$ cat config.mk
export PLATFORM = ihp-sg13g2
export DESIGN_NAME = sprint_timer_ctrl
export DESIGN_NICKNAME = d
export VERILOG_FILES = /design/src/rtl/sprint_timer_pkg.sv /design/src/rtl/bcd_time_counter.sv /design/src/rtl/sprint_timer_ctrl.sv
export SDC_FILE = /design/constraint.sdc
export NUM_CORES = 1
export LEC_CHECK = 0
export BUFFER_PORTS_ARGS = -buffer_cell sg13g2_buf_4
export CAP_MARGIN = 5
export CORE_ASPECT_RATIO = 2
export CORE_MARGIN = 20
export CORE_UTILIZATION = 50
export DETAILED_ROUTE_END_ITERATION = 16
export GPL_TIMING_DRIVEN = 0
export PLACE_DENSITY_LB_ADDON = 0.08
export SLEW_MARGIN = 25
export SYNTH_ARGS = -nofsm -noshare
export SYNTH_HDL_FRONTEND = slang
export SYNTH_HIERARCHICAL = 1
export SYNTH_SLANG_ARGS = --single-unit
$ cat constraint.sdc
create_clock -name I_clk -period 3 [get_ports I_clk]
set_input_delay 0 -clock I_clk [delete_from_list [all_inputs] [get_ports I_clk]]
set_output_delay 0 -clock I_clk [all_outputs]
set_load 0.005 [all_outputs]
$ cat src/rtl/sprint_timer_pkg.sv
// Shared state encodings and BCD layout for the sprint stopwatch control path.
// The display bus is five BCD digits, with minutes in the most significant nibble.
package sprint_timer_pkg;

  typedef enum logic [1:0] {
    S_IDLE  = 2'd0,
    S_RUN   = 2'd1,
    S_SPLIT = 2'd2,
    S_STOP  = 2'd3
  } state_e;

  localparam logic [3:0] C_DIGIT_MAX = 4'd9;
  localparam logic [3:0] C_TENS_MAX  = 4'd5;

  // Digit positions on the display bus; each digit is one nibble wide.
  localparam int DIG_CSU  = 0;
  localparam int DIG_CST  = 1;
  localparam int DIG_SECU = 2;
  localparam int DIG_SECT = 3;
  localparam int DIG_MIN  = 4;

endpackage

$ cat src/rtl/bcd_time_counter.sv
// Prescaler plus m:ss.cc BCD counter, with saturation at C_MAX_MIN:59.99.
// sat_o is high for one cycle when a tick arrives while the counter already holds the maximum.
module bcd_time_counter
  import sprint_timer_pkg::*;
#(
  parameter int C_TICK_DIV = 1000000,
  parameter int C_MAX_MIN  = 9
) (
  input  logic        I_clk,
  input  logic        I_rst_n,
  input  logic        en_i,
  input  logic        clr_i,
  output logic [19:0] time_o,
  output logic        sat_o
);

  localparam int PW = (C_TICK_DIV > 1) ? $clog2(C_TICK_DIV) : 1;
  localparam logic [PW-1:0] C_PRESC_LAST = PW'(C_TICK_DIV - 1);
  localparam logic [19:0] C_SAT_TIME =
    {4'(C_MAX_MIN), C_TENS_MAX, C_DIGIT_MAX, C_DIGIT_MAX, C_DIGIT_MAX};

  logic [PW-1:0]  presc_q, presc_d;
  logic [4:0][3:0] dig_q, dig_d;
  logic tick;
  logic atMax;

  assign tick   = en_i && (presc_q == C_PRESC_LAST);
  assign atMax  = (dig_q == C_SAT_TIME);
  assign sat_o  = tick && atMax;
  assign time_o = dig_q;

  always_ff @(posedge I_clk or negedge I_rst_n) begin
    if (!I_rst_n) begin
      presc_q <= '0;
      dig_q   <= '0;
    end else begin
      presc_q <= presc_d;
      dig_q   <= dig_d;
    end
  end

  // A tick at the maximum leaves the digits frozen; the controller reacts to sat_o.
  always_comb begin
    presc_d = presc_q;
    dig_d   = dig_q;
    if (clr_i) begin
      presc_d = '0;
      dig_d   = '0;
    end else if (en_i) begin
      presc_d = tick ? '0 : presc_q + PW'(1);
      if (tick && !atMax) begin
        dig_d[DIG_CSU] = dig_q[DIG_CSU] + 4'd1;
        if (dig_q[DIG_CSU] == C_DIGIT_MAX) begin
          dig_d[DIG_CSU] = '0;
          dig_d[DIG_CST] = dig_q[DIG_CST] + 4'd1;
          if (dig_q[DIG_CST] == C_DIGIT_MAX) begin
            dig_d[DIG_CST]  = '0;
            dig_d[DIG_SECU] = dig_q[DIG_SECU] + 4'd1;
            if (dig_q[DIG_SECU] == C_DIGIT_MAX) begin
              dig_d[DIG_SECU] = '0;
              dig_d[DIG_SECT] = dig_q[DIG_SECT] + 4'd1;
              if (dig_q[DIG_SECT] == C_TENS_MAX) begin
                dig_d[DIG_SECT] = '0;
                dig_d[DIG_MIN]  = dig_q[DIG_MIN] + 4'd1;
              end
            end
          end
        end
      end
    end
  end

endmodule

$ cat src/rtl/sprint_timer_ctrl.sv
// Stopwatch control FSM: key press detect, idle/run/split/stop sequencing and split freeze.
// A key held through reset release is seen as a fresh press on its first sampled high level.
module sprint_timer_ctrl
  import sprint_timer_pkg::*;
#(
  parameter int C_TICK_DIV = 1000000,
  parameter int C_MAX_MIN  = 9
) (
  input  logic        I_clk,
  input  logic        I_rst_n,
  input  logic        I_key_start,
  input  logic        I_key_clear,
  input  logic        I_key_lap,
  output logic [19:0] O_disp,
  output logic        O_running,
  output logic        O_split,
  output logic        O_ovf,
  output logic [1:0]  O_state
);

  state_e      state_q, state_d;
  logic [2:0]  key_q;
  logic [19:0] frozen_q, frozen_d;
  logic        ovf_q, ovf_d;
  logic        cntClr;
  logic        cntEn;
  logic        sat;
  logic [19:0] liveTime;
  logic        pressStart, pressClear, pressLap;

  assign pressStart = I_key_start & ~key_q[2];
  assign pressClear = I_key_clear & ~key_q[1];
  assign pressLap   = I_key_lap   & ~key_q[0];
  assign cntEn      = (state_q == S_RUN) || (state_q == S_SPLIT);

  bcd_time_counter #(
    .C_TICK_DIV (C_TICK_DIV),
    .C_MAX_MIN  (C_MAX_MIN)
  ) u_counter (
    .I_clk   (I_clk),
    .I_rst_n (I_rst_n),
    .en_i    (cntEn),
    .clr_i   (cntClr),
    .time_o  (liveTime),
    .sat_o   (sat)
  );

  always_ff @(posedge I_clk or negedge I_rst_n) begin
    if (!I_rst_n) begin
      state_q  <= S_IDLE;
      key_q    <= '0;
      frozen_q <= '0;
      ovf_q    <= 1'b0;
    end else begin
      state_q  <= state_d;
      key_q    <= {I_key_start, I_key_clear, I_key_lap};
      frozen_q <= frozen_d;
      ovf_q    <= ovf_d;
    end
  end

  // Saturation overrides any key; otherwise the highest-priority press valid in the state acts.
  always_comb begin
    state_d  = state_q;
    frozen_d = frozen_q;
    ovf_d    = ovf_q;
    cntClr   = 1'b0;
    if (sat) begin
      state_d = S_STOP;
      ovf_d   = 1'b1;
    end else begin
      case (state_q)
        S_IDLE: begin
          if (pressStart) begin
            state_d = S_RUN;
            cntClr  = 1'b1;
          end
        end
        S_RUN: begin
          if (pressStart) begin
            state_d = S_STOP;
          end else if (pressLap) begin
            state_d  = S_SPLIT;
            frozen_d = liveTime;
          end
        end
        S_SPLIT: begin
          if (pressStart) begin
            state_d = S_STOP;
          end else if (pressLap) begin
            state_d = S_RUN;
          end
        end
        S_STOP: begin
          if (pressStart && !ovf_q) begin
            state_d = S_RUN;
          end else if (pressClear) begin
            state_d  = S_IDLE;
            cntClr   = 1'b1;
            frozen_d = '0;
            ovf_d    = 1'b0;
          end
        end
      endcase
    end
  end

  assign O_disp    = (state_q == S_SPLIT) ? frozen_q : liveTime;
  assign O_running = cntEn;
  assign O_split   = (state_q == S_SPLIT);
  assign O_ovf     = ovf_q;
  assign O_state   = state_q;

endmodule
$ cat ihp-sg13g2_excerpts/config.mk
# Some lines of ihp-sg13g2/config.mk
# A value set with ?= is a default, which the design's own settings replace.
export DONT_USE_CELLS += \
sg13g2_lgcp_1 \
sg13g2_sighold \
sg13g2_slgcp_1 \
sg13g2_dfrbp_2
export IO_PLACER_V ?= Metal2
export IO_PLACER_H ?= Metal3
export MIN_ROUTING_LAYER    ?= Metal2
export MAX_ROUTING_LAYER    ?= Metal5
$ cat ihp-sg13g2_excerpts/tech.lef
# Some lines of ihp-sg13g2/lef/sg13g2_tech.lef
LAYER Metal1
  TYPE ROUTING ;
  DIRECTION HORIZONTAL ;
  PITCH 0.42 ;
  WIDTH 0.16 ;
END Metal1
LAYER Metal2
  TYPE ROUTING ;
  DIRECTION VERTICAL ;
  PITCH 0.48 ;
  WIDTH 0.20 ;
END Metal2
LAYER Metal3
  TYPE ROUTING ;
  DIRECTION HORIZONTAL ;
  PITCH 0.42 ;
  WIDTH 0.20 ;
END Metal3
LAYER Metal4
  TYPE ROUTING ;
  DIRECTION VERTICAL ;
  PITCH 0.48 ;
  WIDTH 0.20 ;
END Metal4
LAYER Metal5
  TYPE ROUTING ;
  DIRECTION HORIZONTAL ;
  PITCH 0.42 ;
  WIDTH 0.20 ;
END Metal5
# Some lines of ihp-sg13g2/lef/sg13g2_stdcell.lef
SITE CoreSite
  CLASS CORE ;
  SIZE 0.48 BY 3.78 ;
END CoreSite
$ cat ihp-sg13g2_excerpts/setRC.tcl
# Some lines of ihp-sg13g2/setRC.tcl
# Resistance in kohm and capacitance in pF, per um of wire. Final timing uses extracted values instead.
set_layer_rc -layer Metal2 -resistance 2.53519E-03 -capacitance 1.69121E-04
set_layer_rc -layer Metal3 -resistance 1.54329E-03 -capacitance 1.82832E-04
set_layer_rc -layer Metal4 -resistance 6.31424E-04 -capacitance 1.66454E-04
set_layer_rc -layer Metal5 -resistance 6.84051E-04 -capacitance 8.57431E-05
set_wire_rc -signal -resistance 2.07259E-03 -capacitance 1.73072E-04
set_wire_rc -clock -resistance 2.48603E-03 -capacitance 1.44812E-04
$ cat ihp-sg13g2_excerpts/cells.lib
/* Parts of the Liberty data used for synthesis and timing (excerpt, values as in the source).
   Cells: for some kinds of gate, the type with the most total area after synthesis (run 1). Some
   cells of the worst setup path after layout (run 1) are included. Some of that path's arcs have
   their delay table, with only the index points near the path's slews and loads. Where several
   tables fit an arc's edges, the slowest sets its delay; tables that set no delay on this path are
   left out. Other cells, attributes and tables are omitted. */
/* ihp-sg13g2/lib/sg13g2_stdcell_typ_1p20V_25C.lib */
library (sg13g2_stdcell_typ_1p20V_25C) {
  delay_model : table_lookup;
  capacitive_load_unit (1,pf);
  leakage_power_unit : "1pW";
  time_unit : "1ns";
  voltage_unit : "1V";
  input_threshold_pct_fall : 50;
  input_threshold_pct_rise : 50;
  nom_temperature : 25;
  nom_voltage : 1.2;
  output_threshold_pct_fall : 50;
  output_threshold_pct_rise : 50;
  slew_lower_threshold_pct_fall : 20;
  slew_lower_threshold_pct_rise : 20;
  slew_upper_threshold_pct_fall : 80;
  slew_upper_threshold_pct_rise : 80;
  operating_conditions (sg13g2_stdcell_typ_1p20V_25C) {
    process : 1;
    temperature : 25;
    voltage : 1.2;
  }
  lu_table_template (TIMING_DELAY_7x7ds1) {
    variable_1 : input_net_transition;
    variable_2 : total_output_net_capacitance;
  }
  cell (sg13g2_a21oi_2) {
    area : 14.5152;
    pin (Y) {
      direction : "output";
      function : "!((A1*A2)+B1)";
      max_capacitance : 0.6;
      timing () {
        related_pin : "B1";
        timing_sense : negative_unate;
        timing_type : combinational;
        when : "(A1 * !A2)";
        cell_fall (TIMING_DELAY_7x7ds1) {
          index_1 ("0.0966, 0.174");
          index_2 ("0.001, 0.0468");
          values ( \
            "0.0394624, 0.119988", \
            "0.0497939, 0.154382" \
          );
        }
      }
    }
    pin (A1) {
      direction : "input";
      capacitance : 0.00581304;
    }
    pin (A2) {
      direction : "input";
      capacitance : 0.00608028;
    }
    pin (B1) {
      direction : "input";
      capacitance : 0.00564011;
    }
  }
  cell (sg13g2_and3_1) {
    area : 12.7008;
    pin (X) {
      direction : "output";
      function : "(A*B*C)";
      max_capacitance : 0.3;
      timing () {
        related_pin : "A";
        timing_sense : positive_unate;
        timing_type : combinational;
        cell_rise (TIMING_DELAY_7x7ds1) {
          index_1 ("0.0186, 0.0966, 0.174");
          index_2 ("0.001, 0.0234, 0.039");
          values ( \
            "0.0899004, 0.165508, 0.209471", \
            "0.1217, 0.197818, 0.242069", \
            "0.144849, 0.222502, 0.266775" \
          );
        }
      }
    }
    pin (A) {
      direction : "input";
      capacitance : 0.00253572;
    }
    pin (B) {
      direction : "input";
      capacitance : 0.00251441;
    }
    pin (C) {
      direction : "input";
      capacitance : 0.00252248;
    }
  }
  cell (sg13g2_buf_2) {
    area : 9.072;
    pin (X) {
      direction : "output";
      function : "A";
      max_capacitance : 0.6;
      timing () {
        related_pin : "A";
        timing_sense : positive_unate;
        timing_type : combinational;
        cell_fall (TIMING_DELAY_7x7ds1) {
          index_1 ("0.0186, 0.0966, 0.174");
          index_2 ("0.001, 0.0468, 0.078");
          values ( \
            "0.0610477, 0.122568, 0.157706", \
            "0.0973287, 0.160149, 0.195372", \
            "0.121182, 0.185907, 0.221283" \
          );
        }
      }
    }
    pin (A) {
      direction : "input";
      capacitance : 0.00261926;
    }
  }
  cell (sg13g2_dfrbpq_1) {
    area : 48.9888;
    cell_leakage_power : 510.516;
    pin (Q) {
      direction : "output";
      function : "IQ";
      max_capacitance : 0.3;
    }
    pin (CLK) {
      direction : "input";
      capacitance : 0.00276968;
    }
    pin (D) {
      direction : "input";
      capacitance : 0.00141962;
    }
    pin (RESET_B) {
      direction : "input";
      capacitance : 0.00508666;
    }
    ff (IQ,IQN) {
      clear : "RESET_B'";
      clocked_on : "CLK";
      next_state : "D";
    }
  }
  cell (sg13g2_nand2_1) {
    area : 7.2576;
    cell_leakage_power : 81.2456;
    pin (Y) {
      direction : "output";
      function : "!(A*B)";
      max_capacitance : 0.3;
    }
    pin (A) {
      direction : "input";
      capacitance : 0.00288593;
    }
    pin (B) {
      direction : "input";
      capacitance : 0.00297812;
    }
  }
  cell (sg13g2_nand4_1) {
    area : 10.8864;
    pin (Y) {
      direction : "output";
      function : "!(A*B*C*D)";
      max_capacitance : 0.3;
      timing () {
        related_pin : "A";
        timing_sense : negative_unate;
        timing_type : combinational;
        cell_fall (TIMING_DELAY_7x7ds1) {
          index_1 ("0.0186, 0.0966");
          index_2 ("0.001, 0.0234, 0.039");
          values ( \
            "0.0571422, 0.23621, 0.358715", \
            "0.0832838, 0.269501, 0.392465" \
          );
        }
      }
    }
    pin (A) {
      direction : "input";
      capacitance : 0.00287103;
    }
    pin (B) {
      direction : "input";
      capacitance : 0.00301034;
    }
    pin (C) {
      direction : "input";
      capacitance : 0.00302907;
    }
    pin (D) {
      direction : "input";
      capacitance : 0.00299934;
    }
  }
  cell (sg13g2_nor2_1) {
    area : 7.2576;
    cell_leakage_power : 82.9235;
    pin (Y) {
      direction : "output";
      function : "!(A+B)";
      max_capacitance : 0.3;
      timing () {
        related_pin : "A";
        timing_sense : negative_unate;
        timing_type : combinational;
        cell_rise (TIMING_DELAY_7x7ds1) {
          index_1 ("0.0966, 0.174");
          index_2 ("0.001, 0.0234, 0.039");
          values ( \
            "0.0656106, 0.20404, 0.294121", \
            "0.078468, 0.231196, 0.322426" \
          );
        }
      }
    }
    pin (A) {
      direction : "input";
      capacitance : 0.00304068;
    }
    pin (B) {
      direction : "input";
      capacitance : 0.00291906;
    }
  }
  cell (sg13g2_o21ai_1) {
    area : 9.072;
    cell_leakage_power : 126.64;
    pin (Y) {
      direction : "output";
      function : "!((A1+A2)*B1)";
      max_capacitance : 0.3;
    }
    pin (A1) {
      direction : "input";
      capacitance : 0.00337155;
    }
    pin (A2) {
      direction : "input";
      capacitance : 0.0033406;
    }
    pin (B1) {
      direction : "input";
      capacitance : 0.00320963;
    }
  }
  cell (sg13g2_xor2_1) {
    area : 14.5152;
    cell_leakage_power : 184.817;
    pin (X) {
      direction : "output";
      function : "(A^B)";
      max_capacitance : 0.3;
      timing () {
        related_pin : "B";
        timing_sense : positive_unate;
        timing_type : combinational;
        when : "!A";
        cell_rise (TIMING_DELAY_7x7ds1) {
          index_1 ("0.0186, 0.0966");
          index_2 ("0.001, 0.0234");
          values ( \
            "0.0748588, 0.203347", \
            "0.106176, 0.236836" \
          );
        }
      }
    }
    pin (A) {
      direction : "input";
      capacitance : 0.00574527;
    }
    pin (B) {
      direction : "input";
      capacitance : 0.00513561;
    }
  }
}
Yosys cells after proc, flatten, opt, wreduce, memory -nomap -nowiden:

Index checks and enable logic that the tools add are counted.

* add/sub/neg operators: 6
* $mul: 0
* divide/modulo/power cells: 0
* order comparisons: 0
* eq/ne operators: 18
* shifts and indexed selects: 0
* mux-type cells: 34
* bitwise gates (word level): 7
* reductions and logical operators: 25

Operators by type and width (count)
* 20-bit two-way mux: 12
* 20-bit == test (second input constant): 2
* 20-bit one-hot mux with 2 select lines: 1
* 20-bit by 1-bit adder with 20-bit output (second input constant): 1
* 4-bit by 1-bit adder with 4-bit output (second input constant): 5
* 2-bit nonzero test: 9
* 16-bit two-way mux: 1
* 2-bit two-way mux: 8
* 4-bit == test (second input constant): 3
* 12-bit two-way mux: 1
* 6-bit AND reduction: 2
* 2-bit inequality test (second input constant): 5
* 1-bit two-way mux: 8
* 8-bit two-way mux: 1
* 4-bit inequality test (second input constant): 2
* 2-bit one-hot mux with 4 select lines: 1
* 4-bit AND reduction: 2
* 3-bit AND reduction: 2
* 5-bit AND reduction: 1
* 2-bit == test (second input constant): 2
* 4-bit by 3-bit == test with 1-bit output (second input constant): 1
* 1-bit logical AND: 4
* 4-bit by 1-bit inequality test with 1-bit output (second input constant): 1
* 1-bit inverter: 4
* other kinds (8): 11

* flip-flop bits (word level): 66
* bits in latches: 0
* RAM bits: 0
* ROM bits: 0
* input port bits: 5
* logic and storage cells: 100
* memories kept: 0

Logic depth before layout (Yosys ltp):

Gate-level depths: netlist (run 1).

* depth in word-level cells: 8
* gate-level depth with buffers: 13
* mapped depth without buffers: 12

Cells and area by module:

Netlist (run 1), hierarchy kept.

By module, submodules not included
* bcd_time_counter: instances 1, cells each 254, area an instance 4118.5 µm², seq. area each 1959.6 µm²
* sprint_timer_ctrl: instances 1, cells each 166, area an instance 2571.0 µm², seq. area each 1273.7 µm²

Worst setup path before layout (run 1):

Ideal clock, no wire load.

* path type: reg-to-reg
* from: register state_q[1] (netlist: O_state[1])
* to: register u_counter.dig_q (netlist bit u_counter/time_o[3])
* library setup time: 0.124 ns
* data arrival time: 2.144 ns
* data required time: 2.876 ns
* slack: 0.733 ns
* cell stages (with the launch flop): 14
* buffers on the path: 1
* cell sequence: dfrbpq_1 -> xor2_1 -> buf_8 -> and4_2 -> nand4_1 -> nor4_2 -> and2_1 -> and3_1 -> a21oi_1 -> nor2b_1 -> nand4_1 -> nor2_1 -> nor2_1 -> a21oi_1

* cells in the longest elaborated chain, start to end: 7
* elaborated cells on any way between the ends: 14
* those cells by class: eq/ne: 3; mux: 3; reduce/logical: 8

Ends and longest elaborated chain
* start, declared: RTL line sprint_timer_ctrl.sv:21 `state_e state_q, state_d;`
* start signal, assigned: RTL line sprint_timer_ctrl.sv:55 `state_q <= state_d;`
* 2-bit by 1-bit == test with 1-bit output or 2-bit == test (tied branches): RTL line sprint_timer_ctrl.sv:34 `assign cntEn = (state_q == S_RUN) || (state_q == S_SPLIT);`
* 1-bit logical OR *: RTL line sprint_timer_ctrl.sv:34
* net O_running: RTL line sprint_timer_ctrl.sv:15 `output logic O_running,`
* 1-bit logical AND *: RTL line bcd_time_counter.sv:27 `assign tick = en_i && (presc_q == C_PRESC_LAST);`
* 1-bit logical AND *: RTL line bcd_time_counter.sv:29 `assign sat_o = tick && atMax;`
* 1-bit two-way mux *: RTL line sprint_timer_ctrl.sv:68 `if (sat) begin`
* net cntClr: RTL line sprint_timer_ctrl.sv:25 `logic cntClr;`
* 2-bit nonzero test (no line)
* 2-bit AND reduction (no line)
* end signal, assigned: RTL line bcd_time_counter.sv:38 `dig_q <= dig_d;`
* end, declared: RTL line bcd_time_counter.sv:23 `logic [4:0][3:0] dig_q, dig_d;`

The timed path passes the listed nets; every way through them passes the cells marked *.
A chain may end at the register's enable or synchronous reset.

Worst setup path after layout (run 1):

* from: register state_q[1] (netlist: O_state[1])
* to: register u_counter.presc_q[6]

* cells in the longest elaborated chain, start to end: 6
* elaborated cells on any way between the ends: 13
* those cells by class: eq/ne: 3; mux: 5; reduce/logical: 5

Ends and longest elaborated chain
* 2-bit by 1-bit == test with 1-bit output or 2-bit == test (tied branches): RTL line sprint_timer_ctrl.sv:34
* 1-bit logical OR: RTL line sprint_timer_ctrl.sv:34
* 1-bit logical AND: RTL line bcd_time_counter.sv:27
* 1-bit logical AND: RTL line bcd_time_counter.sv:29
* 1-bit two-way mux *: RTL line sprint_timer_ctrl.sv:68
* net cntClr: RTL line sprint_timer_ctrl.sv:25
* 20-bit two-way mux or 2-bit nonzero test (tied branches)
* end signal, assigned: RTL line bcd_time_counter.sv:37 `presc_q <= presc_d;`
* end, declared: RTL line bcd_time_counter.sv:22 `logic [PW-1:0] presc_q, presc_d;`

The timed path passes the listed nets; every way through them passes the cells marked *. The select of a mux whose other input is x is not followed.

The excerpt's cells in the synthesized netlist (run 1):

Cells by type
* dfrbpq_1: count 66, total area 3233.3 µm²
* o21ai_1: count 47, total area 426.4 µm²
* nor2_1: count 38, total area 275.8 µm²
* nand2_1: count 34, total area 246.8 µm²
* nand4_1: count 20, total area 217.7 µm²
* xor2_1: count 15, total area 217.7 µm²
* and3_1: count 7, total area 88.9 µm²
* a21oi_2: count 2, total area 29.0 µm²
* buf_2: count 1, total area 9.1 µm²
* other types (25): count 190, total area 1944.9 µm²
* all cells: count 420, total area 6689.5 µm²

Cell delays on the worst setup path of the routed design (run 1):

Extracted parasitics: loads include the wires, and delays are computed at the effective capacitance, not at the whole load.

* path type: reg-to-reg
* launch clock arrival: 0.2929 ns

Arc by arc
* dfrbpq_1: pins CLK -> Q, transitions rise -> rise, wire delay to the input 0.0000 ns, input slew 0.0281 ns, fanout 2, output load 0.0112 pF, arc delay 0.1905 ns, arrival at the output 0.4834 ns
* buf_2: pins A -> X, transitions rise -> rise, wire delay to the input 0.0000 ns, input slew 0.0545 ns, fanout 8, output load 0.0390 pF, arc delay 0.1314 ns, arrival at the output 0.6148 ns
* xor2_1: pins B -> X, transitions rise -> rise, wire delay to the input 0.0009 ns, input slew 0.0886 ns, fanout 2, output load 0.0195 pF, arc delay 0.2108 ns, arrival at the output 0.8265 ns
* buf_8: pins A -> X, transitions rise -> rise, wire delay to the input 0.0003 ns, input slew 0.1848 ns, fanout 3, output load 0.0163 pF, arc delay 0.1270 ns, arrival at the output 0.9538 ns
* buf_2: pins A -> X, transitions rise -> rise, wire delay to the input 0.0002 ns, input slew 0.0296 ns, fanout 8, output load 0.0483 pF, arc delay 0.1330 ns, arrival at the output 1.0870 ns
* and4_2: pins D -> X, transitions rise -> rise, wire delay to the input 0.0016 ns, input slew 0.1051 ns, fanout 5, output load 0.0233 pF, arc delay 0.2473 ns, arrival at the output 1.3359 ns
* nand4_1: pins A -> Y, transitions rise -> fall, wire delay to the input 0.0001 ns, input slew 0.0804 ns, fanout 1, output load 0.0038 pF, arc delay 0.1008 ns, arrival at the output 1.4368 ns
* buf_2: pins A -> X, transitions fall -> fall, wire delay to the input 0.0000 ns, input slew 0.0900 ns, fanout 2, output load 0.0186 pF, arc delay 0.1181 ns, arrival at the output 1.5549 ns
* nor4_2: pins C -> Y, transitions fall -> rise, wire delay to the input 0.0005 ns, input slew 0.0418 ns, fanout 2, output load 0.0159 pF, arc delay 0.1882 ns, arrival at the output 1.7436 ns
* buf_8: pins A -> X, transitions rise -> rise, wire delay to the input 0.0003 ns, input slew 0.1955 ns, fanout 8, output load 0.0511 pF, arc delay 0.1437 ns, arrival at the output 1.8876 ns
* and2_1: pins A -> X, transitions rise -> rise, wire delay to the input 0.0003 ns, input slew 0.0443 ns, fanout 3, output load 0.0106 pF, arc delay 0.1063 ns, arrival at the output 1.9942 ns
* and3_1: pins A -> X, transitions rise -> rise, wire delay to the input 0.0001 ns, input slew 0.0559 ns, fanout 5, output load 0.0268 pF, arc delay 0.1904 ns, arrival at the output 2.1847 ns
* a21oi_2: pins B1 -> Y, transitions rise -> fall, wire delay to the input 0.0003 ns, input slew 0.1250 ns, fanout 7, output load 0.0397 pF, arc delay 0.1176 ns, arrival at the output 2.3025 ns
* buf_1: pins A -> X, transitions fall -> fall, wire delay to the input 0.0006 ns, input slew 0.1356 ns, fanout 3, output load 0.0240 pF, arc delay 0.1540 ns, arrival at the output 2.4571 ns
* buf_2: pins A -> X, transitions fall -> fall, wire delay to the input 0.0000 ns, input slew 0.0813 ns, fanout 8, output load 0.0479 pF, arc delay 0.1535 ns, arrival at the output 2.6106 ns
* buf_1: pins A -> X, transitions fall -> fall, wire delay to the input 0.0007 ns, input slew 0.0826 ns, fanout 3, output load 0.0172 pF, arc delay 0.1203 ns, arrival at the output 2.7317 ns
* buf_1: pins A -> X, transitions fall -> fall, wire delay to the input 0.0000 ns, input slew 0.0625 ns, fanout 8, output load 0.0425 pF, arc delay 0.1692 ns, arrival at the output 2.9010 ns
* nor2_1: pins A -> Y, transitions fall -> rise, wire delay to the input 0.0010 ns, input slew 0.1364 ns, fanout 1, output load 0.0042 pF, arc delay 0.0932 ns, arrival at the output 2.9952 ns

* data arrival time: 2.9953 ns
* data required time: 3.1666 ns
* slack: 0.1713 ns

==> results of run 1 <==
-- worst max-delay path, delay by kind of cell (launching register included) --
family | cells | cell delay [ps]
compound gates | 1 | 120
buf+inv | 9 | 1240
flops | 1 | 190
simple gates | 6 | 930
xor+xnor | 1 | 210
-- cell type report --
cell class / count / area [sq um]
Clock buffer: 17 / 749
Buffer: 17 / 223
Timing Repair Buffer: 66 / 746
Multi-Input combinational cell: 301 / 3040
Sequential cell: 66 / 3230
Fill cell: 655 / 4690
Inverter: 36 / 196
Clock inverter: 14 / 76.2
-- flip-flops by register name, indices dropped and copies added (netlist names) --
register / flops
u_counter/presc_q: 20
u_counter/time_o: 20
key_q: 3
O_state: 2
O_ovf: 1
frozen_q: 20
-- layer usage --
layer | routed length [um] | GRT usage, % | vias up
Metal2 | 8010 | 23.7 | 1496
Metal5 | 21 | 0 | -
Metal3 | 4670 | 9.79 | 95
Metal1 | - | - | 1659
Metal4 | 954 | 0.443 | 2
-- stage by stage --
stage | setup WS (ps) | util (%) | cells | area, sq um | hold slack [ps]
3_5_place_dp | -429 | 56.5 | 478 | 7320 | 99.5
5_1_grt | 5.74 | 63.8 | 517 | 8270 | 67.6
4_1_cts | 26.9 | 63.6 | 515 | 8240 | 61.5
6_report | 171 | 63.8 | 517 | 8270 | 41.4
2_1_floorplan | 733 | - | 420 | 6690 | 32.2
3_3_place_gp | 48.2 | 54.9 | 449 | 7110 | 98.4
-- power groups by stage --
stage	clock network [mW]	logic [mW]	registers, mW
2_1_floorplan	0	0.277	1.40
3_3_place_gp	0	0.419	1.42
3_5_place_dp	0	0.474	1.41
4_1_cts	1.15	0.489	1.40
5_1_grt	1.19	0.544	1.41
6_report	1.14	0.493	1.40
-- what timing repair did --
| item | in CTS | in global routing |
|---|---|---|
| gates cloned | 0 | 0 |
| endpoints found under the hold margin | 3 | 0 |
| hold buffers | 3 | 0 |
| setup buffers | 3 | 2 |
| pin swaps | 2 | 2 |
| endpoints found under the setup margin | 53 | 40 |
| gates resized for setup | 7 | 3 |
-- Yosys cell counts (all sizes together), types with 10 or more instances --
cell type  count
nand4         20
xor2          15
buf           17
o21ai         47
a21oi         15
dfrbpq        66
xnor2         11
nor2          38
nand2         54
nand3         15
nor2b         17
and2          10
inv           36
-- cells by family (layout without fill, tap and decap cells) --
logic type | count (synthesis) | after routing | synth area share (%)
AOI/OAI and AO/OA | 70 | 70 | 10.0
xor gates and xnor gates | 26 | 26 | 5.64
buffers and inverters | 53 | 150 | 6.27
DFF | 66 | 66 | 48.3
muxes | 5 | 5 | 1.36
and+or+nand+nor | 200 | 200 | 28.4
-- path summary, 6_finish.rpt --
kind                             startpoint              endpoint  slack (ps)  cells after the start
worst max-delay path             O_state[1]  u_counter/presc_q[6]         170                     17
worst min-delay path                I_rst_n   u_counter/time_o[8]          40                      2
worst max register to register   O_state[1]  u_counter/presc_q[6]         170                     17
worst min register to register  frozen_q[4]           frozen_q[4]         300                      2
max in group asynchronous           I_rst_n              key_q[2]        2270                      5
min in group I_clk              I_key_start              key_q[2]         180                      2
==> flow_results.org, run 1 <==
** Timing
- Total of endpoints with negative setup slack in the final report :: 0
- On the final layout, the worst clock skew is between 4 and 5 ps.
- Final Max Slew Viols :: 0
- Pins over their fanout limit :: 1
- Final setup TNS :: 0 ps
- Final hold violations :: 0
- Unrepaired setup endpoints after global routing :: no
- Peak clock frequency supported by timing :: approximately 350 MHz
- In this run the tightest slew margin relative to its limit is 79.9%.
- Slew of the pin with the lowest slew margin :: around 500 ps
- Final period util :: a little over nine tenths
- The clock period could shrink to 2830 ps.

** Status
- Status :: complete, but fails checks
- The final reports fail on max-fanout violations.

** Clock tree
- TritonCTS clock tree :: built
- Maximum clock insertion buffer count :: 2
- Max H-tree Level :: 4
- After clock tree synthesis, the clock-pin slew on the worst setup and hold paths is ~30 ps.
- The clock reaches the later pin of the worst-skew pair after approximately 290 ps.
- TritonCTS buffer count :: 17
- The tree built by TritonCTS fans out to between 60 and 70 sinks.
- CTS placed an instance of sg13g2_buf_8 at the clock tree root.

** Worst hold path
- Classification of the worst-slack hold path :: in -> async

** Global routing
- Vias in the first global route :: around 3200
- Global router's overall resource usage :: about 8.1%
- The first global-routing pass estimated 21900 um of wire.
- Antenna violations before repair :: 0
- Entering global routing, the biggest net connects 17 pins.
- Overall overflow remaining after global route :: 0

** Power and ir drop
- Overall Power :: between 3 and 4 mW
- For this design the total switching power over the nets is about 0.67 mW.
- Part of the power in registers :: between 40% and 50%
- IR analysis of the VDD net gives a maximum drop of approximately 4800 uV.
- Internal portion of total power :: ~2.4 mW
- Power per standard cell area :: 367 nW/um^2
- Combinational cells account for ~16% of the total power.
- Clock power share :: 37.5%
- Switching portion of total power :: about 22%
- The analysis attributes to cell leakage a power of ~350 nW.

** Logic synthesis
- Count of synthesis-stage warnings from yosys :: 4
- Ranked by total cell area, the synthesized netlist is headed by sg13g2_dfrbpq_1 48%, sg13g2_o21ai_1 6.4%, sg13g2_nor2_1 4.1%.
- The netlist uses 34 different library cells.
- Sequential cells were found to cover 48.3% of the synthesized design area.
- The mapped netlist covers 6690 sq um.
- Prevailing post-synth register cell :: sg13g2_dfrbpq_1
- Number of nets in the synthesized netlist :: around 430
- Cell type contributing the most total cell area after synthesis :: sg13g2_dfrbpq_1
- Summed over its instances, the top area cell type makes up between 40% and 50% of the synthesized netlist area.
- In this run, synthesis produced a sequential element count of 66.
- Cell count after synthesis :: 420
- A synthesized cell averages ~16 sq um.

** Critical path
- Nature of the critical path endpoint :: flip-flop
- Of all nets on the critical path, the largest fanout is 8.
- The setup path with the least slack is of type reg -> reg.
- On the worst path, the slowest cell contributes a delay of approximately 250 ps.
- Data required time at the worst endpoint :: between 3000 and 4000 ps
- The signal on the critical path passes through buf_2 > xor2_1 > buf_8 > buf_2 > and4_2 > nand4_1 > buf_2 > nor4_2 > buf_8 > and2_1 > and3_1 > a21oi_2 > buf_1 > buf_2 > buf_1 > buf_1 > nor2_1.
- Among the stages of the critical path, the cell type that occurs most often is sg13g2_buf_2.
- Data on the critical path arrives at its endpoint at 3000 ps.
- Critical-path cell with the highest stage delay :: sg13g2_and4_2
- Type of origin of the critical path :: flip-flop

** Die
- The initialized floorplan defines 42 standard-cell rows.
- Chip Width :: 122 um
- Floorplan die area :: 24800 sq um
- For this configuration, the core starts out at a cell density of 51.6%.
- Core region area :: about 13000 sq um
- The die is between 200 and 250 um tall.
- Tap insertion was completed with 0 tapcells.
- Number of top-level design ports :: 30

** Placement
- The congestion estimate from routability-driven global placement came to 0.496.
- In this run the tool buffered the top-level ports with 29 buffer cells.
- Hpwl dp :: 10300 um

** Routing
- For this run, the detailed router's first-pass iteration total came to 4.
- Vias per inst :: roughly 6.3
- DRC marker count from the first detailed-route iteration :: 210
- Detailed routing inserted a total of ~3300 vias.
- Average detailed-routed wire length per instance :: 26.4 um
- After detailed routing, the number of remaining DRC violations is 0.
- In this run the remaining antenna-violating nets after routing total 0.
- Post-Route WL :: 13700 um

** Cells and area
- Leaving out fill and tap cells, the most frequent cell in the layout is sg13g2_dfrbpq_1.
- In the layout the commonest cells are 66 x sg13g2_dfrbpq_1, 50 x sg13g2_inv_1, 47 x sg13g2_o21ai_1, 38 x sg13g2_nor2_1, 36 x sg13g2_buf_1.
- From synthesis to final layout, the design area changed by 23.6%.
- The post-route netlist has roughly 18% of its cells at a drive strength greater than 1.
- Number of antenna diodes :: 0
- The net count of the finished layout is 510.

** Run
- The tool flagged a number of max-cap violations equal to 0.
Power figures use the tool's default switching activity.
==> run 2, diff against run 1 <==
- clock period: 3 -> 3.1 ns (I/O delays scaled with it)
==> flow_results.org, run 2 (synthesized netlist as in run 1, its figures left out) <==
** Clock tree
- TritonCTS clock tree :: built (unchanged)
- The number of sinks handled by clock tree synthesis was 66 (unchanged).
- Max H-tree Level :: 4 (unchanged)
- The number of buffers on the longest clock path came to 2 (unchanged).
- TritonCTS buffer count :: 17 (unchanged)
- Clock tree root driver cell :: sg13g2_buf_8 (unchanged)
- The later-pin clock latency in the skew report is 300 ps (was 290 ps).
- The register clock-pin slew on the reported worst setup and hold paths is 30 ps (about the same).

** Timing
- Worst-case hold slack :: 45.1 ps (was 41.4 ps)
- Final setup TNS :: 0 ps (unchanged)
- The final period demand of the worst path came to 2910 ps (was 2830 ps).
- Final Max Slew Viols :: 0 (unchanged)
- The timing-limited maximum frequency was 344 MHz (was 354 MHz).
- The max-fanout violation count was 1 (unchanged).
- Unrepaired setup endpoints after global routing :: no (unchanged)
- The setup skew after layout came to 9.71 ps (was 4.06 ps).
- Final hold violations :: 0 (unchanged)
- Final period util :: 93.7% (was 94.3%)
- Max_slew headroom :: 79.9% (about the same)
- Total of endpoints with negative setup slack in the final report :: 0 (unchanged)
- The post-route worst setup slack was 194 ps (was 171 ps).
- The actual slew at the worst max-slew pin came to 504 ps (about the same).

** Placement
- The worst setup slack before clock tree synthesis was -329 ps (was -429 ps).
- The number of buffer cells added on primary ports is 29 (unchanged).
- Hpwl dp :: 10300 um (unchanged)
- Placed cell count :: 478 (unchanged)
- Placer congestion estimate :: 0.496 (unchanged)

** Routing
- The total routed wirelength is 13600 um (was 13700 um).
- The iteration-0 DRC count of the detailed router is 191 (was 210).
- Post-route antenna net violation count :: 0 (unchanged)
- The total number of vias came to 3263 (was 3252).
- The detailed-route wire length per cell is 26.3 um (was 26.4 um).
- Vias per inst :: 6.31 (was 6.29)
- The remaining routing DRC violations is 0 (unchanged).
- The first-pass detailed-route iteration total is 4 (unchanged).

** Die
- The vertical die dimension came to 204 um (unchanged).
- The cell row count is 42 (unchanged).
- Starting density of the core :: 51.6% (unchanged)
- Floorplan die area :: 24800 sq um (unchanged)
- Core region area :: 13000 sq um (unchanged)
- Number of tap instances :: 0 (unchanged)
- Number of top-level design ports :: 30 (unchanged)
- The die width came to 122 um (unchanged).

** Power and ir drop
- The largest vdd supply drop came to 4650 uV (was 4800 uV).
- Power per standard cell area :: 355 nW/um^2 (was 367 nW/um^2)
- Standby leakage power :: 352 nW (was 351 nW)

** Global routing
- Antenna violations before repair :: 0 (unchanged)
- Overall overflow remaining after global route :: 0 (unchanged)
- The wire length of the first global-routing pass was 21900 um (unchanged).
- The global-route usage over all layers is 8.13% (unchanged).
- Vias in the first global route :: 3186 (unchanged)
- Maximum number of pins on one net before global-route repair :: 17 (unchanged)

** Status
- Violated checks: max-fanout violations (unchanged).
- Status :: complete, but fails checks (unchanged)

** Critical path
- The signal arrival time at the worst endpoint was 3070 ps (was 3000 ps).
- The kind of start point of the critical path is a flip-flop (unchanged).
- Data required time at the worst endpoint :: 3270 ps (was 3170 ps)
- Destination of the worst register-to-register timing path :: u_counter/presc_q[6] (unchanged)
- Launching instance or port of the critical path :: O_state[0] (was O_state[1])
- The destination of the critical timing path is u_counter/presc_q[6] (unchanged).
- The reg-to-reg critical path startpoint is O_state[0] (was O_state[1]).
- The largest driver fanout on the critical path was 8 (unchanged).
- The nature of the critical path endpoint is a flip-flop (unchanged).
- Worst Path Class, Setup :: reg -> reg (unchanged)
- The length in cells of the worst reg-to-reg path was 17 (unchanged).
- R2R setup slack :: 190 ps (was 170 ps)

** Cells and area
- Most used cells in the layout excluding fill and tap cells :: 66 x sg13g2_dfrbpq_1, 50 x sg13g2_inv_1, 47 x sg13g2_o21ai_1, 38 x sg13g2_nor2_1, 37 x sg13g2_buf_1 (was 66 x sg13g2_dfrbpq_1, 50 x sg13g2_inv_1, 47 x sg13g2_o21ai_1, 38 x sg13g2_nor2_1, 36 x sg13g2_buf_1)
- The antenna diode instance count was 0 (unchanged).
- Most frequent standard cell in the layout excluding fill and tap cells :: sg13g2_dfrbpq_1 (unchanged)
- The fraction of layout instances using a drive strength above 1 came to 17.6% (was 17.8%).
- The final cell utilization of the core came to 63.7% (was 63.8%).
- The filler cell count is 656 (was 655).
- The area used by sequential logic in the layout is 3230 sq um (unchanged).
- The area used by multi-input combinational logic came to 3040 sq um (unchanged).
- Final net count :: 510 (unchanged)
- Final std cells w/o fill :: 517 (unchanged)
- Area growth syn-to-layout :: 23.4% (was 23.6%)

** Worst hold path
- The classification of the worst-slack hold path is in -> async (unchanged).

** Run
- Count of maximum capacitance violations :: 0 (unchanged)
run 2: area by class of cell:
cell class,count,area share (%)
Buffer,17,2.70
Clock inverter,14,0.923
Inverter,36,2.37
Timing Repair Buffer,66,8.90
Clock buffer,17,9.08
Multi-Input combinational cell,301,36.9
Sequential cell,66,39.2
run 2: metrics by stage:
step | power (mW) | instance area [sq um]
floorplan | 1.62 | 6690
global placement | 1.78 | 7110
detailed placement | 1.82 | 7320
CTS | 2.94 | 8240
global route | 3.04 | 8260
finish | 2.93 | 8260
run 2: worst min path at each step:
stage | endpoint | cells past startpoint | slack, ps
3_5_place_dp | key_q[1] | 1 | 100
3_3_place_gp | key_q[1] | 1 | 100
5_1_grt | u_counter/time_o[8] | 2 | 70
2_1_floorplan | key_q[0] | 0 | 30
6_report | u_counter/time_o[8] | 2 | 50
4_1_cts | u_counter/time_o[8] | 2 | 60
run 2: timing repair:
item / 4_1_cts / 5_1_grt
setup endpoints to repair: 35 / 25
resized for setup: 5 / 3
hold endpoints to repair: 3 / 0
hold buffers: 3 / 0
setup buffers: 3 / 2
pin swaps: 2 / 2
run 2: routing by layer:
metal / part of all wire (%) / GRT usage [%] / wire, um / up-vias
Metal1: - / - / - / 1659
Metal2: 61 / 23.7 / 8290 / 1510
Metal3: 34 / 9.79 / 4690 / 94
Metal4: 4.7 / 0.443 / 639 / 0
Metal5: 0 / 0 / 0 / -
run 2: worst max-delay path, stage by stage, from the launching register on:
cell and delay (ps):
sg13g2_dfrbpq_1 190, sg13g2_buf_1 170, sg13g2_xor2_1 240, sg13g2_buf_8 130, sg13g2_buf_2 130, sg13g2_and4_2 250, sg13g2_nand4_1 100, sg13g2_buf_2 120
sg13g2_nor4_2 150, sg13g2_buf_4 180, sg13g2_and2_1 120, sg13g2_and3_1 190, sg13g2_a21oi_2 120, sg13g2_buf_1 150, sg13g2_buf_2 150, sg13g2_buf_1 120
sg13g2_buf_1 170, sg13g2_nor2_1 90
run 2: report_power, final:
group	switching (mW)	internal [mW]	total, mW
Combinational	0.271	0.207	0.478
Clock	0.317	0.785	1.10
Sequential	0.0647	1.29	1.35
Total	0.652	2.28	2.93
==> run 3, diff against run 2 <==
--- a/config.mk
+++ b/config.mk
@@ -11,3 +11,3 @@
 export CORE_MARGIN = 20
-export CORE_UTILIZATION = 50
+export CORE_UTILIZATION = 59
 export DETAILED_ROUTE_END_ITERATION = 16
==> constraint.sdc (replaced) <==
create_clock -name I_clk -period 3.1 [get_ports I_clk]
set_input_delay 0.155 -clock I_clk [delete_from_list [all_inputs] [get_ports I_clk]]
set_output_delay 0.155 -clock I_clk [all_outputs]
set_load 0.005 [all_outputs]
==> flow_results.org, run 3 (synthesized netlist as in run 1, its figures left out) <==
** Status
- Status: complete, but fails checks (unchanged).
- Violated checks: max-fanout violations (unchanged).

** Clock tree
- TritonCTS buffer count :: 17 (unchanged)
- The number of sinks handled by clock tree synthesis came to 66 (unchanged).
- The later-pin clock latency in the skew report was 290 ps (was 300 ps).
- The number of buffers on the longest clock path was 2 (unchanged).
- Clock tree root driver cell :: sg13g2_buf_8 (unchanged)
- The register clock-pin slew on the reported worst setup and hold paths was 30 ps (about the same).
- The TritonCTS clock tree is built (unchanged).
- The CTS H-tree depth is 4 (unchanged).

** Critical path
- Biggest fanout along the worst timing path :: 8 (unchanged)
- The highest cell delay on the worst timing path is 190 ps (was 250 ps).
- Nature of the critical path endpoint :: output pin (was flip-flop)
- The slowest library cell on the worst path was sg13g2_dfrbpq_1 (was sg13g2_and4_2).
- The signal arrival time at the worst endpoint came to 2760 ps (was 3070 ps).
- R2R setup slack :: 230 ps (was 190 ps)
- Type of origin of the critical path :: flip-flop (unchanged)
- Worst Path Class, Setup :: reg -> out (was reg -> reg)
- The length in cells of the worst reg-to-reg path was 18 (was 17).
- Worst flop-to-flop path startpoint :: O_state[1] (was O_state[0])
- The terminus of the critical flop-to-flop path is u_counter/time_o[7] (was u_counter/presc_q[6]).
- The critical path required time came to 2940 ps (was 3270 ps).
- Most numerous cell on the critical path :: sg13g2_buf_1 (unchanged)

** Placement
- The number of buffer cells added on primary ports came to 29 (unchanged).
- The total half-perimeter wirelength after legalization and detailed placement is 10100 um (was 10300 um).
- Placed cell count :: 477 (was 478)
- Placer congestion estimate :: 0.492 (was 0.496)
- The worst setup slack before clock tree synthesis is -257 ps (was -329 ps).
- The area after detailed placement is 7310 sq um (was 7320 sq um).

** Power and ir drop
- The largest vdd supply drop was 5250 uV (was 4650 uV).
- Part of the power in registers :: 44.1% (was 46.2%)
- The total power per unit cell area was 363 nW/um^2 (was 355 nW/um^2).
- Internal portion of total power :: 2.36 mW (was 2.28 mW)
- Standby leakage power :: 223 nW (was 352 nW)
- The clock network fraction of design power came to 35.9% (was 37.6%).
- Switching portion of total power :: 23.0% (was 22.2%)
- The share of power burned in combinational logic was 19.9% (was 16.3%).
- The power dissipated by switching net loads came to 0.704 mW (was 0.652 mW).

** Global routing
- Maximum number of pins on one net before global-route repair :: 17 (unchanged)
- Global router's overall resource usage :: 8.99% (was 8.13%)
- The number of global-route vias before repair is 3166 (was 3186).
- The initial antenna violation count came to 0 (unchanged).
- The total congestion overflow came to 0 (unchanged).
- Wire length of the first global-routing pass :: 21600 um (was 21900 um)

** Routing
- Vias per inst :: 6.43 (was 6.31)
- DR pass1 iterations :: 4 (unchanged)
- The iteration-0 DRC count of the detailed router came to 286 (was 191).
- The remaining routing DRC violations was 0 (unchanged).
- The remaining number of nets flagged by the antenna check after routing is 0 (unchanged).
- The total routed wirelength was 14300 um (was 13600 um).
- Average detailed-routed wire length per instance :: 26.3 um (about the same)
- The total number of vias was 3492 (was 3263).

** Die
- The cell row count is 39 (was 42).
- Starting density of the core :: 60.6% (was 51.6%)
- Chip Width :: 115 um (was 122 um)
- The number of well taps was 0 (unchanged).
- The top-level port count came to 30 (unchanged).
- The standard cell core area came to 11000 sq um (was 13000 sq um).
- The vertical die dimension was 191 um (was 204 um).
- The full die area is 22000 sq um (was 24800 sq um).

** Timing
- Final Max Slew Viols :: 0 (unchanged)
- The timing-limited maximum frequency came to 343 MHz (was 344 MHz).
- Worst-case hold slack :: 225 ps (was 45.1 ps)
- Setup skew after layout :: 7.10 ps (was 9.71 ps)
- Shortest period the worst path allows :: 2910 ps (about the same)
- The post-route worst setup slack is 186 ps (was 194 ps).
- The max-fanout violation count came to 1 (unchanged).
- Final hold violations :: 0 (unchanged)
- The headroom to the max-slew limit came to 78.9% (was 79.9%).
- Total of endpoints with negative setup slack in the final report :: 0 (unchanged)
- The portion of the clock cycle consumed by the worst path in the final layout was 94.0% (was 93.7%).
- Slew of the pin with the lowest slew margin :: 529 ps (was 504 ps)

** Cells and area
- Most frequent standard cell in the layout excluding fill and tap cells :: sg13g2_dfrbpq_1 (unchanged)
- Final net count :: 536 (was 510)
- The number of standard cells in the final layout excluding fillers is 543 (was 517).
- Final cell utilization of the core :: 76.4% (was 63.7%)
- The area used by multi-input combinational logic came to 3040 sq um (unchanged).
- The design area came to 8440 sq um (was 8260 sq um).
- Register Area :: 3230 sq um (unchanged)
- The antenna diode instance count was 0 (unchanged).
- Most used cells in the layout excluding fill and tap cells :: 66 x sg13g2_dfrbpq_1, 64 x sg13g2_buf_1, 50 x sg13g2_inv_1, 47 x sg13g2_o21ai_1, 38 x sg13g2_nor2_1 (was 66 x sg13g2_dfrbpq_1, 50 x sg13g2_inv_1, 47 x sg13g2_o21ai_1, 38 x sg13g2_nor2_1, 37 x sg13g2_buf_1)
- The layout overhead on the synthesized area came to 26.1% (was 23.4%).
- Proportion of layout cells with a drive suffix above 1 :: 16.6% (was 17.6%)
- The filler cell count was 475 (was 656).

** Run
- The reported max-cap violation count was 0 (unchanged).

** Worst hold path
- Classification of the worst-slack hold path :: in -> async (unchanged)
## run 3: changes by cell type in the layout (fill, tap and decap cells not counted)
cell | previous run | this run
sg13g2_buf_1 | 37 | 64
sg13g2_buf_4 | 30 | 29
## run 3: critical path, delay by kind of cell (launching register included)
kind,cells,cell delay [ps]
flops,1,190
buf+inv,29,2130
xor+xnor,1,150
## run 3: worst max path at each step
stage                     startpoint                     to  slack (ps)
after global routing      O_state[0]              O_running         -40
after global placement    O_state[1]  u_counter/presc_q[16]         220
after floorplan           O_state[1]    u_counter/time_o[3]         830
final                     O_state[1]              O_running         190
after CTS                 O_state[1]    u_counter/time_o[7]          40
after detailed placement  O_state[1]  u_counter/presc_q[14]        -260
## run 3: cell type report
class	instances	share of cell area (%)
flip-flops and latches	66	38.3
multi-input cells	301	36.1
repair buffers	92	10.9
clock buffers	17	8.88
plain buffers	17	2.65
inverters	36	2.32
clock inverters	14	0.903
## run 3: repair_timing
| action | in CTS | in global routing |
|---|---|---|
| endpoints found under the hold margin | 3 | 0 |
| setup endpoints to repair | 35 | 25 |
| setup buffers | 4 | 28 |
| hold buffers | 3 | 0 |
| pin swaps | 1 | 1 |
| gates resized for setup | 3 | 2 |
## run 3: layer usage
metal | wire (um) | global-route usage [%]
Metal3 | 4700 | 10.2
Metal4 | 1260 | 0.507
Metal2 | 8350 | 27.9
Metal5 | 0 | 0
## run 3: per-stage QoR
step                total power, mW  TNS [ps]
finish                         3.07         0
floorplan                      1.62         0
detailed placement             1.81     -5150
CTS                            2.92         0
global placement               1.77         0
global route                   3.18     -42.2
## run 3: power by group through the flow
stage          clock (mW)  sequential, mW  combinational (mW)
6_report             1.10            1.35               0.611
3_3_place_gp            0            1.37               0.399
4_1_cts              1.11            1.35               0.464
2_1_floorplan           0            1.36               0.268
3_5_place_dp            0            1.36               0.451
5_1_grt              1.15            1.36               0.670
